<file path="src/rtl/dds_sweep_pkg.sv">
// Shared types and default widths for the DDS phase-increment sweep scheduler.
package dds_sweep_pkg;

    localparam int DEF_PINC_W  = 32;
    localparam int DEF_CNT_W   = 16;
    localparam int DEF_DWELL_W = 32;

    typedef enum logic [1:0] {
        IDLE  = 2'd0,
        SEND  = 2'd1,
        DWELL = 2'd2,
        END   = 2'd3
    } sweep_state_t;

    typedef enum logic {
        UP   = 1'b0,
        DOWN = 1'b1
    } sweep_dir_t;

endpackage

</file>
<file path="src/rtl/dds_dwell_timer.sv">
// Dwell down-counter. Loaded with the dwell length on each accepted word,
// counts while the scheduler sits in DWELL. expire_o is high in the last
// dwell cycle, and combinationally on a load of zero so the scheduler can
// skip DWELL entirely for back-to-back words.
module dds_dwell_timer
    import dds_sweep_pkg::*;
#(
    parameter int DWELL_W = DEF_DWELL_W
) (
    input  logic               clk,
    input  logic               reset,
    input  logic               load_i,
    input  logic [DWELL_W-1:0] load_val_i,
    input  logic               count_i,
    output logic               expire_o
);

    logic [DWELL_W-1:0] cnt_q;

    // Load takes priority; counting stops at zero.
    always_ff @(posedge clk or posedge reset) begin
        if (reset) begin
            cnt_q <= '0;
        end else if (load_i) begin
            cnt_q <= load_val_i;
        end else if (count_i && (cnt_q != '0)) begin
            cnt_q <= cnt_q - DWELL_W'(1);
        end
    end

    assign expire_o = load_i ? (load_val_i == '0) : (cnt_q <= DWELL_W'(1));

endmodule

</file>
<file path="src/rtl/dds_sweep_scheduler.sv">
// Drives the DDS Compiler s_axis_phase channel through a programmed pinc sweep:
// start word, fixed step, N words per ramp, dwell cycles after each accepted word.
// Optional triangle (up-then-down) sweep is built when SWEEP_TRIANGLE_EN is defined.
//
// state | meaning
// IDLE  | waiting for start; outputs quiet
// SEND  | word presented (tvalid=1), held until accepted
// DWELL | tvalid=0, waiting cfg_dwell cycles after an accepted word
// END   | one-cycle completion, done pulse, then IDLE
module dds_sweep_scheduler
    import dds_sweep_pkg::*;
#(
    parameter int PINC_W  = DEF_PINC_W,
    parameter int CNT_W   = DEF_CNT_W,
    parameter int DWELL_W = DEF_DWELL_W
) (
    input  logic               clk,
    input  logic               reset,
    input  logic [PINC_W-1:0]  cfg_start_pinc,
    input  logic [PINC_W-1:0]  cfg_step_pinc,
    input  logic [CNT_W-1:0]   cfg_num_steps,
    input  logic [DWELL_W-1:0] cfg_dwell,
    input  logic               cfg_repeat,
`ifdef SWEEP_TRIANGLE_EN
    input  logic               cfg_triangle,
`endif
    input  logic               start,
    input  logic               abort,
    output logic               m_axis_phase_tvalid,
    input  logic               m_axis_phase_tready,
    output logic [PINC_W-1:0]  m_axis_phase_tdata,
    output logic               m_axis_phase_tlast,
    output logic               busy,
    output logic               done,
    output logic [CNT_W-1:0]   step_idx
);

    // A triangle sweep runs to index 2N-2, which needs one extra bit.
`ifdef SWEEP_TRIANGLE_EN
    localparam int IDX_W = CNT_W + 1;
`else
    localparam int IDX_W = CNT_W;
`endif

    sweep_state_t       state_q;
    logic [PINC_W-1:0]  start_pinc_q;
    logic [PINC_W-1:0]  step_q;
    logic [DWELL_W-1:0] dwell_q;
    logic               repeat_q;
    logic [IDX_W-1:0]   last_idx_q;
    logic [IDX_W-1:0]   idx_q;
    logic [PINC_W-1:0]  tdata_q;
    logic               tlast_q;
    logic               tvalid_q;
    logic               busy_q;
    logic               done_q;
    logic               abort_pend_q;
`ifdef SWEEP_TRIANGLE_EN
    logic               tri_q;
    logic [IDX_W-1:0]   turn_idx_q;
    sweep_dir_t         dir_q;
    sweep_dir_t         nxt_dir;
`endif

    logic [CNT_W-1:0]   cfg_nm1;
    logic [IDX_W-1:0]   cfg_last_idx;
    logic               last_word;
    logic [PINC_W-1:0]  nxt_tdata;
    logic [IDX_W-1:0]   nxt_idx;
    logic               nxt_tlast;
    logic               xfer;
    logic               dwell_expire;

    assign cfg_nm1 = (cfg_num_steps == '0) ? '0 : cfg_num_steps - CNT_W'(1);
`ifdef SWEEP_TRIANGLE_EN
    assign cfg_last_idx = cfg_triangle ? {cfg_nm1, 1'b0} : {1'b0, cfg_nm1};
`else
    assign cfg_last_idx = cfg_nm1;
`endif

    assign last_word = (idx_q == last_idx_q);
    assign xfer      = (state_q == SEND) && m_axis_phase_tready;

    // Next word to present: advance along the ramp, or wrap to the start word
    // after the final word (only used when repeating).
    always_comb begin
        nxt_tdata = tdata_q + step_q;
        nxt_idx   = idx_q + IDX_W'(1);
        nxt_tlast = ((idx_q + IDX_W'(1)) == last_idx_q);
`ifdef SWEEP_TRIANGLE_EN
        nxt_dir = dir_q;
        if ((dir_q == DOWN) || (tri_q && (idx_q == turn_idx_q))) begin
            nxt_tdata = tdata_q - step_q;
            nxt_dir   = DOWN;
        end
`endif
        if (last_word) begin
            nxt_tdata = start_pinc_q;
            nxt_idx   = '0;
            nxt_tlast = (last_idx_q == '0);
`ifdef SWEEP_TRIANGLE_EN
            nxt_dir   = UP;
`endif
        end
    end

    dds_dwell_timer #(
        .DWELL_W (DWELL_W)
    ) u_dwell_timer (
        .clk        (clk),
        .reset      (reset),
        .load_i     (xfer),
        .load_val_i (dwell_q),
        .count_i    (state_q == DWELL),
        .expire_o   (dwell_expire)
    );

    // Sweep sequencer with registered AXIS and status outputs. When repeating,
    // the final word wraps straight back to the start word (END is skipped) so
    // the word period stays dwell+1 across pass boundaries.
    always_ff @(posedge clk or posedge reset) begin
        if (reset) begin
            state_q      <= IDLE;
            start_pinc_q <= '0;
            step_q       <= '0;
            dwell_q      <= '0;
            repeat_q     <= 1'b0;
            last_idx_q   <= '0;
            idx_q        <= '0;
            tdata_q      <= '0;
            tlast_q      <= 1'b0;
            tvalid_q     <= 1'b0;
            busy_q       <= 1'b0;
            done_q       <= 1'b0;
            abort_pend_q <= 1'b0;
`ifdef SWEEP_TRIANGLE_EN
            tri_q        <= 1'b0;
            turn_idx_q   <= '0;
            dir_q        <= UP;
`endif
        end else begin
            done_q <= 1'b0;
            case (state_q)
                IDLE: begin
                    if (start && !abort) begin
                        start_pinc_q <= cfg_start_pinc;
                        step_q       <= cfg_step_pinc;
                        dwell_q      <= cfg_dwell;
                        repeat_q     <= cfg_repeat;
                        last_idx_q   <= cfg_last_idx;
`ifdef SWEEP_TRIANGLE_EN
                        tri_q        <= cfg_triangle;
                        turn_idx_q   <= {1'b0, cfg_nm1};
                        dir_q        <= UP;
`endif
                        tdata_q      <= cfg_start_pinc;
                        idx_q        <= '0;
                        tlast_q      <= (cfg_last_idx == '0);
                        tvalid_q     <= 1'b1;
                        busy_q       <= 1'b1;
                        abort_pend_q <= 1'b0;
                        state_q      <= SEND;
                    end
                end
                SEND: begin
                    if (abort) begin
                        abort_pend_q <= 1'b1;
                    end
                    if (xfer) begin
                        if (abort || abort_pend_q) begin
                            tvalid_q <= 1'b0;
                            tlast_q  <= 1'b0;
                            busy_q   <= 1'b0;
                            state_q  <= IDLE;
                        end else if (!dwell_expire) begin
                            tvalid_q <= 1'b0;
                            tlast_q  <= 1'b0;
                            state_q  <= DWELL;
                        end else if (!last_word || repeat_q) begin
                            tdata_q <= nxt_tdata;
                            idx_q   <= nxt_idx;
                            tlast_q <= nxt_tlast;
`ifdef SWEEP_TRIANGLE_EN
                            dir_q   <= nxt_dir;
`endif
                        end else begin
                            tvalid_q <= 1'b0;
                            tlast_q  <= 1'b0;
                            done_q   <= 1'b1;
                            state_q  <= END;
                        end
                    end
                end
                DWELL: begin
                    if (abort) begin
                        busy_q  <= 1'b0;
                        state_q <= IDLE;
                    end else if (dwell_expire) begin
                        if (!last_word || repeat_q) begin
                            tdata_q  <= nxt_tdata;
                            idx_q    <= nxt_idx;
                            tlast_q  <= nxt_tlast;
                            tvalid_q <= 1'b1;
`ifdef SWEEP_TRIANGLE_EN
                            dir_q    <= nxt_dir;
`endif
                            state_q  <= SEND;
                        end else begin
                            done_q  <= 1'b1;
                            state_q <= END;
                        end
                    end
                end
                END: begin
                    busy_q  <= 1'b0;
                    state_q <= IDLE;
                end
                default: begin
                    state_q <= IDLE;
                end
            endcase
        end
    end

    assign m_axis_phase_tvalid = tvalid_q;
    assign m_axis_phase_tdata  = tdata_q;
    assign m_axis_phase_tlast  = tlast_q;
    assign busy                = busy_q;
    assign done                = done_q;
    assign step_idx            = idx_q[CNT_W-1:0];

endmodule

</file>
<file path="config.mk">
export PLATFORM = ihp-sg13g2
export DESIGN_NAME = dds_sweep_scheduler
export DESIGN_NICKNAME = d
export VERILOG_FILES = /design/src/rtl/dds_sweep_pkg.sv /design/src/rtl/dds_dwell_timer.sv /design/src/rtl/dds_sweep_scheduler.sv
export SDC_FILE = /design/constraint.sdc
export NUM_CORES = 1
export LEC_CHECK = 0
export ABC_AREA = 1
export ABC_CLOCK_PERIOD_IN_PS = 9620
export BUFFER_PORTS_ARGS = -buffer_cell sg13g2_buf_2
export CORE_MARGIN = 20
export CORE_UTILIZATION = 55
export CTS_CLUSTER_DIAMETER = 30
export DETAILED_ROUTE_END_ITERATION = 10
export PLACE_DENSITY_LB_ADDON = 0.25
export SKIP_CTS_REPAIR_TIMING = 1
export SLEW_MARGIN = 20
export SYNTH_ARGS = -nofsm -noshare
export SYNTH_HDL_FRONTEND = slang
export SYNTH_SLANG_ARGS = --single-unit
</file>
<file path="constraint.sdc">
create_clock -name clk -period 9.62 [get_ports clk]
set_input_delay 0.962 -clock clk [delete_from_list [all_inputs] [get_ports clk]]
set_output_delay 0.962 -clock clk [all_outputs]
set_load 0.02 [all_outputs]
</file>
# Yosys cells after proc, flatten, opt, wreduce, memory -nomap -nowiden
# Index checks and enable logic that the tools add are counted.
[op_classes] addsub=4 mul=0 div_mod_pow=0 n_lt_le_gt_ge=1 eq_ne=16 shift=0 mux=61 bitwise_logic=0 n_reduce_logical=23
[op_table] operator="2-to-1 mux 32 bit" count=9
[op_table] operator="2-to-1 mux 16 bit" count=8
[op_table] operator="case mux 32 bit (3 select lines)" count=1
[op_table] operator="logical NOT 16 bit" count=3
[op_table] operator="case mux 16 bit (3 select lines)" count=1
[op_table] operator="adder 32 bit" count=1
[op_table] operator="== test 16 bit" count=2
[op_table] operator="less-or-equal comparator 32 x 1 -> 1 bit (second input constant)" count=1
[op_table] operator="logical NOT 32 bit" count=1
[op_table] operator="nonzero test 32 bit" count=1
[op_table] operator="subtractor 32 x 1 -> 32 bit (second input constant)" count=1
[op_table] operator="2-to-1 mux 1 bit" count=28
[op_table] operator="adder 16 x 1 -> 16 bit (second input constant)" count=1
[op_table] operator="2-to-1 mux 2 bit" count=8
[op_table] operator="subtractor 16 x 1 -> 16 bit (second input constant)" count=1
[op_table] operator="inequality test 2 bit (second input constant)" count=7
[op_table] operator="case mux 2 bit (4 select lines)" count=1
[op_table] operator="AND reduction 4 bit" count=2
[op_table] operator="AND reduction 7 bit" count=1
[op_table] operator="case mux 1 bit (3 select lines)" count=2
[op_table] operator="AND reduction 6 bit" count=1
[op_table] operator="AND reduction 5 bit" count=1
[op_table] operator="== test 2 bit (second input constant)" count=2
[op_table] operator="inequality test 2 x 1 -> 1 bit (second input constant)" count=2
[op_table] operator="13 further kinds" count=19
[word_totals] reg_bits=200 latchBits=0 ram_bits=0 romBits=0 in_bits=118 memories=0

# Longest topological paths before layout
# Gate-level depths: netlist of the first run.
[logic_depth] depth_word=8 mapped_depth=38

# Hierarchy
# From an unflattened synthesis of the first run, not the netlist that was laid out.
[unflattened] cells_unflattened=1356 hier_area_um2=20362.3
[by_module_without_submodules] mod="dds_sweep_scheduler" instances=1 cells_each=1048 area_per_inst_um2=16499.6
[by_module_without_submodules] mod="dds_dwell_timer" instances=1 cells_each=308 area_per_inst_um2=3862.7

# Worst setup path before layout of the first run
# OpenSTA, ideal clock, no wires.
[synth_timing] path_kind="in2reg" start="in cfg_num_steps[0]" end="reg tlast_q, in the netlist m_axis_phase_tlast" setup_ns=0.123 t_arrival_ns=3.180 t_required_ns=9.497 setup_slack_ns=6.317 path_stages=27 path_cell_list="nor2_1 > nand2_1 > nor2_1 > inv_1 > nor3_1 > nand2_1 > nor2_1 > inv_1 > nor2_1 > inv_1 > nor2_1 > inv_1 > nor2_1 > inv_1 > nor2_1 > inv_1 > nor3_1 > nand2_1 > nor2_1 > inv_1 > buf_4 > o21ai_1 > nand4_1 > nor3_1 > nand4_1 > and2_1 > a21oi_1"
[synth_between] elab_chain_len=5
[synth_lines] item="start: declaration" line_no="dds_sweep_scheduler.sv:21" rtl="input logic [CNT_W-1:0] cfg_num_steps,"
[synth_lines] item="subtractor 16 x 1 -> 16 bit / logical NOT 16 bit (equally long branches)" line_no="dds_sweep_scheduler.sv:74" rtl="assign cfg_nm1 = (cfg_num_steps == '0) ? '0 : cfg_num_steps - CNT_W'(1);"
[synth_lines] item="2-to-1 mux 16 bit *" line_no="dds_sweep_scheduler.sv:74"
[synth_lines] item="logical NOT 16 bit *" line_no="dds_sweep_scheduler.sv:158" rtl="tlast_q <= (cfg_last_idx == '0);"
[synth_lines] item="2-to-1 mux 1 bit *" line_no="dds_sweep_scheduler.sv:145" rtl="if (start && !abort) begin"
[synth_lines] item="case mux 1 bit (3 select lines) *" line_no="dds_sweep_scheduler.sv:143" rtl="case (state_q)"
[synth_lines] item="end signal: assignment" line_no="dds_sweep_scheduler.sv:158"
[synth_lines] item="end signal: assignment" line_no="dds_sweep_scheduler.sv:182" rtl="tlast_q <= nxt_tlast;"
[synth_lines] item="end signal: assignment" line_no="dds_sweep_scheduler.sv:202" rtl="tlast_q <= nxt_tlast;"
[synth_lines] item="end: declaration" line_no="dds_sweep_scheduler.sv:53" rtl="logic tlast_q;"
# Every way passes the cells marked *; elsewhere a longest branch is shown, timed or not. The select of a mux whose other input is x is not followed.
# A chain may end at the register's enable or synchronous reset.

# Worst setup path after layout of the first run
[layout_timing] start="reg u_dwell_timer.cnt_q[0]" end="reg tdata_q[11], in the netlist m_axis_phase_tdata[11]"
[layout_between] elab_chain_len=6
[layout_lines] item="start: declaration" line_no="dds_dwell_timer.sv:18" rtl="logic [DWELL_W-1:0] cnt_q;"
[layout_lines] item="start signal: assignment" line_no="dds_dwell_timer.sv:25" rtl="cnt_q <= load_val_i;"
[layout_lines] item="start signal: assignment" line_no="dds_dwell_timer.sv:27" rtl="cnt_q <= cnt_q - DWELL_W'(1);"
[layout_lines] item="less-or-equal comparator 32 x 1 -> 1 bit *" line_no="dds_dwell_timer.sv:31" rtl="assign expire_o = load_i ? (load_val_i == '0) : (cnt_q <= DWELL_W'(1));"
[layout_lines] item="2-to-1 mux 1 bit *" line_no="dds_dwell_timer.sv:31"
[layout_lines] item="2-to-1 mux 32 bit *"
[layout_lines] item="2-to-1 mux 32 bit (2 in series)"
[layout_lines] item="case mux 32 bit (3 select lines) *"
[layout_lines] item="end signal: assignment" line_no="dds_sweep_scheduler.sv:156" rtl="tdata_q <= cfg_start_pinc;"
[layout_lines] item="end signal: assignment" line_no="dds_sweep_scheduler.sv:180" rtl="tdata_q <= nxt_tdata;"
[layout_lines] item="end signal: assignment" line_no="dds_sweep_scheduler.sv:200" rtl="tdata_q <= nxt_tdata;"
[layout_lines] item="end: declaration" line_no="dds_sweep_scheduler.sv:52" rtl="logic [PINC_W-1:0] tdata_q;"
# Marked as above.

==> results of run 1 <==
==> area by class of cell <==
| cell class | instances | area, um2 | area share |
|---|---|---|---|
| Sequential cell | 200 | 9800 | 0.415 |
| Clock inverter | 8 | 43.5 | 0.00184 |
| Multi-Input combinational cell | 915 | 8880 | 0.376 |
| Timing Repair Buffer | 275 | 2300 | 0.0975 |
| Inverter | 196 | 1080 | 0.0456 |
| Clock buffer | 49 | 1500 | 0.0637 |
==> metal layers <==
| layer | share of wire | routed length, um | global-route usage |
|---|---|---|---|
| Metal3 | 0.45 | 18600 | 0.165 |
| Metal4 | 0.033 | 1380 | 0.00323 |
| Metal2 | 0.52 | 21600 | 0.251 |
| Metal5 | 0.00029 | 12 | 0 |
==> stage by stage <==
step | power (mW) | utilization | worst slack (ns) | hold slack (ns) | cell area, um2
floorplan | 2.79 | - | 5.06 | 0.279 | 20200
global placement | 3.11 | 0.609 | 5.89 | 0.290 | 22100
global route | 4.14 | 0.652 | 5.45 | 0.316 | 23600
finish | 3.90 | 0.652 | 5.86 | 0.304 | 23600
CTS | 3.91 | 0.652 | 5.91 | 0.305 | 23600
detailed placement | 3.14 | 0.609 | 5.78 | 0.294 | 22100
==> kinds of logic (layout without fill, tap and decap cells) <==
kind of cell | Yosys count | after routing | share of synthesized area
XOR/XNOR | 77 | 77 | 0.0553
AND/OR/NAND/NOR | 469 | 469 | 0.190
multiplexers | 49 | 49 | 0.0440
buffers and inverters | 252 | 528 | 0.0757
AO/OA/AOI/OAI | 320 | 320 | 0.151
flip-flops | 200 | 200 | 0.485
==> placed cells by master (no fill, tap or decap), drive strengths merged, types with 19 or more instances in the layout <==
cell and instances:
mux2 49, nand2 181, nand3 40, inv 204, buf 324, a22oi 22
a21oi 130, o21ai 147, xor2 23, nor2 154, dfrbpq 200, nor3 19
xnor2 54
==> worst max-delay path by stage <==
| stage | from | end | slack [ns] |
|---|---|---|---|
| after floorplan | reset | abort_pend_q | 5.06 |
| after global placement | cfg_num_steps[0] | m_axis_phase_tlast | 5.89 |
| after detailed placement | cfg_num_steps[0] | m_axis_phase_tlast | 5.78 |
| after CTS | u_dwell_timer.cnt_q[0] | m_axis_phase_tdata[10] | 5.91 |
| after global routing | u_dwell_timer.cnt_q[0] | m_axis_phase_tdata[10] | 5.45 |
| final | u_dwell_timer.cnt_q[0] | m_axis_phase_tdata[11] | 5.86 |
==> worst min-delay path, stage by stage, from the launching register on <==
cell,delay (ns)
dfrbpq_1,0.18
nor2_1,0.06
a21oi_1,0.03
==> flip-flops by register name, indices dropped and copies added, names as in the netlist <==
signal and count:
dwell_q 32, m_axis_phase_tdata 32, start_pinc_q 32, step_q 32
u_dwell_timer.cnt_q 32, last_idx_q 16, step_idx 16, state_q 2
abort_pend_q 1, busy 1, done 1, m_axis_phase_tlast 1
m_axis_phase_tvalid 1, repeat_q 1
==> power by group <==
group / switching (mW) / internal (mW)
clock network: 0.254 / 0.496
logic: 0.753 / 0.552
registers: 0.192 / 1.66
total: 1.20 / 2.70
==> metrics.txt, run 1 <==
# clock sinks 200; Worst Tran Pin Value between 0.9 and 1 ns; vias in the first global route 10.2k; Final setup viols 0; Fmax 0.266 GHz; final WL approximately 42,000 um; internal reg-to-reg setup slack 5.86 ns; Synth-to-Final Area Change 16.8%; register area share after synthesis 0.485; Initial Utilization 0.558; critical path's largest stage delay 0.21 ns; Final Cycle Share 0.391; GRT Util Overall 0.102; total of max-cap violations 0; clock-pin slew on the worst setup and hold paths 0.03 ns; first-pass GRT wire length around 66,000 um; synth top area cells dfrbpq_1 (48%), o21ai_1 (6.6%), a21oi_1 (5.8%), nand2_1 (5.6%), nor2_1 (5.4%); mapped cell area approximately 20,000 um2; Clock Skew ~0.0071 ns; Final ANT Viol Nets 0; Worst IR Drop VDD 0.00326 V; flops & latches, synth 200; CP most frequent cell nor2_1; status complete, but fails checks; die span in x roughly 230 um; Synth warnings 1; grt total ovfl 0; r2r endpoint m_axis_phase_tdata[11]; layout cell share with drive strength beyond 1 0.153; max-fanout violation count 1; Min-Delay Path Depth 2; min cycle time layout 3.76 ns; Critical Path Source Type flip-flop; Synth Net Count 1,485; fillers 1,846; Main synth FF type dfrbpq_1; Required @ worst endpoint 9.86 ns; most frequent cell after synthesis dfrbpq_1; I/O pin count between 150 and 200; WP data arrival 4.00 ns; Root Driver buf_8; initial antenna violation count 0; buffers from clock root to sink, at most 3; failing checks fanout limit; Cell Count, Final, Fillers Out 1,643; Distinct cells, synth 30; CP top delay family simple AND/OR/NAND/NOR gates; leakage 930 nW; clock buffer count from CTS around 50; Sum Neg Setup Slack 0 ns; CTS H-Tree Depth 5; leading area contributor after synthesis dfrbpq_1; WS Path Type reg -> reg; end of the worst hold path start_pinc_q[25]; gpl congestion roughly 0.53; Crit path depth 34; chip height 232 um; vias per std cell 6.02; latest clock arrival within the worst-skew pair 0.37 ns; largest net degree at the start of global routing 17; row cnt 50; Detailed Route Iter0 Violations about 590; Critical Path Sink Type flip-flop; Final #Nets 1,755; syn_area_per_cell about 15 um2; Crit-path slowest cell o21ai_1; number of cells on the worst reg-to-reg path 34; hold_sp start_pinc_q[25]; Worst slew margin 0.633; Final Hold Viols 0; Post-synth top cells dfrbpq_1 (200), inv_1 (193), nand2_1 (157); Power Dens Cells 165 nW/um2; drt pass-1 iters 5; RSZ-0062 raised after global routing false; full die area roughly 54,000 um2; placed insts 1,586; Final Max Tran Viols 0; CP Buf/Inv Count 12; Worst Hold Class reg -> reg; FF-to-FF Start u_dwell_timer.cnt_q[0]; n_taps 0; gate count of the mapped netlist 1,367; CTS tree done; # diodes 0; DR WL/cell 25.3 um; core area 36,200 um2; dpl hpwl approximately 33,000 um; vias ~10k; I/O Buffers 169; Synth top area share 0.485; crit path max fanout 8; # DRC 0
Power figures use the tool's default switching activity.
==> run 2: changes to the inputs <==
--- a/config.mk
+++ b/config.mk
@@ -6,10 +6,10 @@
 export NUM_CORES = 1
 export LEC_CHECK = 0
 export ABC_AREA = 1
-export ABC_CLOCK_PERIOD_IN_PS = 9620
+export ABC_CLOCK_PERIOD_IN_PS = 3200
 export BUFFER_PORTS_ARGS = -buffer_cell sg13g2_buf_2
 export CORE_MARGIN = 20
-export CORE_UTILIZATION = 55
+export CORE_UTILIZATION = 53
 export CTS_CLUSTER_DIAMETER = 30
 export DETAILED_ROUTE_END_ITERATION = 10
 export PLACE_DENSITY_LB_ADDON = 0.25
==> constraint.sdc (replaced) <==
create_clock -name clk -period 3.2 [get_ports clk]
set_input_delay 0.32 -clock clk [delete_from_list [all_inputs] [get_ports clk]]
set_output_delay 0.32 -clock clk [all_outputs]
set_load 0.02 [all_outputs]
==> metrics.txt, run 2 (same netlist as run 1, synthesis figures left out) <==
full die area around 55,000 um2; Clock Skew 0.00768 ns; Crit-path slowest cell dfrbpq_2; placed insts 1,604; Max Used Layer Metal4; WL Metal2 around 22,000 um; final core occ 0.651; Final Cycle Share 0.991; dpl hpwl 33,200 um; clock-pin slew on the worst setup and hold paths 0.03 ns; WS Path Type reg -> reg; vias per std cell 5.94; critical path's largest stage delay 0.19 ns; Synth-to-Final Area Change 18.6%; Sum Neg Setup Slack 0 ns; crit path max fanout 3; failing checks fanout limit; hold slack 0.111 ns; clock buffer count from CTS ~50; max-fanout violation count 1; RSZ-0062 raised after global routing true; commonest non-fill, non-tap cell in the layout inv_1; final worst slack 0.0288 ns; layout cell share with drive strength beyond 1 0.170; row cnt 50; Root Driver buf_8; DR WL/cell 25.1 um; leakage 950 nW; Power Dens Cells around 500 nW/um2; Final Hold Viols 0; vias in the first global route 10.1k; largest net degree at the start of global routing 17; Fmax roughly 0.32 GHz; first-pass GRT wire length 65,200 um; Critical Path Source Type flip-flop; I/O Buffers 169; Worst Hold Class in -> reg; status complete, but fails checks; pre-CTS setup slack -0.00712 ns; CP top delay family simple AND/OR/NAND/NOR gates; # clock sinks 200; Final #Nets 1,790; Worst Tran Pin Value 0.365 ns; CTS H-Tree Depth 5; vias roughly 10k; # diodes 0; most frequent cells in the layout inv_1 (198), dfrbpq_1 (194), buf_2 (179); Detailed Route Iter0 Violations just under 600; CP most frequent cell nand2_2; min cycle time layout roughly 3.2 ns; grt total ovfl 0; n_taps 0; buffers from clock root to sink, at most 3; CTS tree done; GRT Util Overall 0.0996; internal reg-to-reg setup slack 0.03 ns; initial antenna violation count 0; Metal4 wire len 944 um; # DRC 0; Placed Area approximately 22,000 um2; Initial Utilization 0.549; CP Buf/Inv Count 0; latest clock arrival within the worst-skew pair 0.37 ns; Final Cell Area 24,000 um2; WP data arrival roughly 3.4 ns; die span in x between 200 and 250 um; Final Max Tran Viols 0; final WL roughly 42,000 um; Worst slew margin 0.855; chip height 235 um; Worst IR Drop VDD 0.00929 V; drt pass-1 iters 5; I/O pin count 170; Metal3 wire len around 19,000 um; Pwr Total 11.9 mW; Required @ worst endpoint about 3.5 ns; gpl congestion roughly 0.54; Critical Path Sink Type flip-flop; core area roughly 37,000 um2; Cell Count, Final, Fillers Out 1,678; Final ANT Viol Nets 0; total of max-cap violations 0; Final setup viols 0
run 2: cell types whose count changed in the layout (fill, tap and decap cells not counted), moves of 4 or more:
cell,delta
dfrbpq_2,+6
buf_4,+4
nor2_1,-6
nor2_2,+6
buf_2,+10
buf_1,+21
dfrbpq_1,-6
run 2: worst paths after layout:
| path | startpoint | to | cells past startpoint |
|---|---|---|---|
| min | cfg_dwell[2] | dwell_q[2] | 3 |
| max in group asynchronous | reset | dwell_q[26] | 6 |
| min in group asynchronous | reset | dwell_q[5] | 2 |
| max reg2reg | step_q[0] | m_axis_phase_tdata[31] | 38 |
| max | step_q[0] | m_axis_phase_tdata[31] | 38 |
| min reg2reg | start_pinc_q[8] | start_pinc_q[8] | 2 |
run 2: metal layers:
metal	GRT usage	vias to the layer above
Metal5	0	-
Metal4	0	0
Metal3	0.164	187
Metal2	0.243	4511
Metal1	-	5266
run 2: tightest hold or removal path: stages:
cell	delay, ns
buf_2	0.06
nand2_1	0.04
o21ai_1	0.04
run 2: power by group:
group / internal (mW) / total (mW) / switching [mW]
sequential: 4.99 / 5.56 / 0.574
clock: 1.49 / 2.26 / 0.764
combinational: 1.74 / 4.07 / 2.33
run 2: area by class of cell:
type | count | area (um2)
inverters | 196 | 1080
repair buffers | 310 | 2600
flip-flops and latches | 200 | 9810
multi-input cells | 915 | 8930
clock inverters | 8 | 43.5
clock buffers | 49 | 1500
fillers | 1883 | 12900
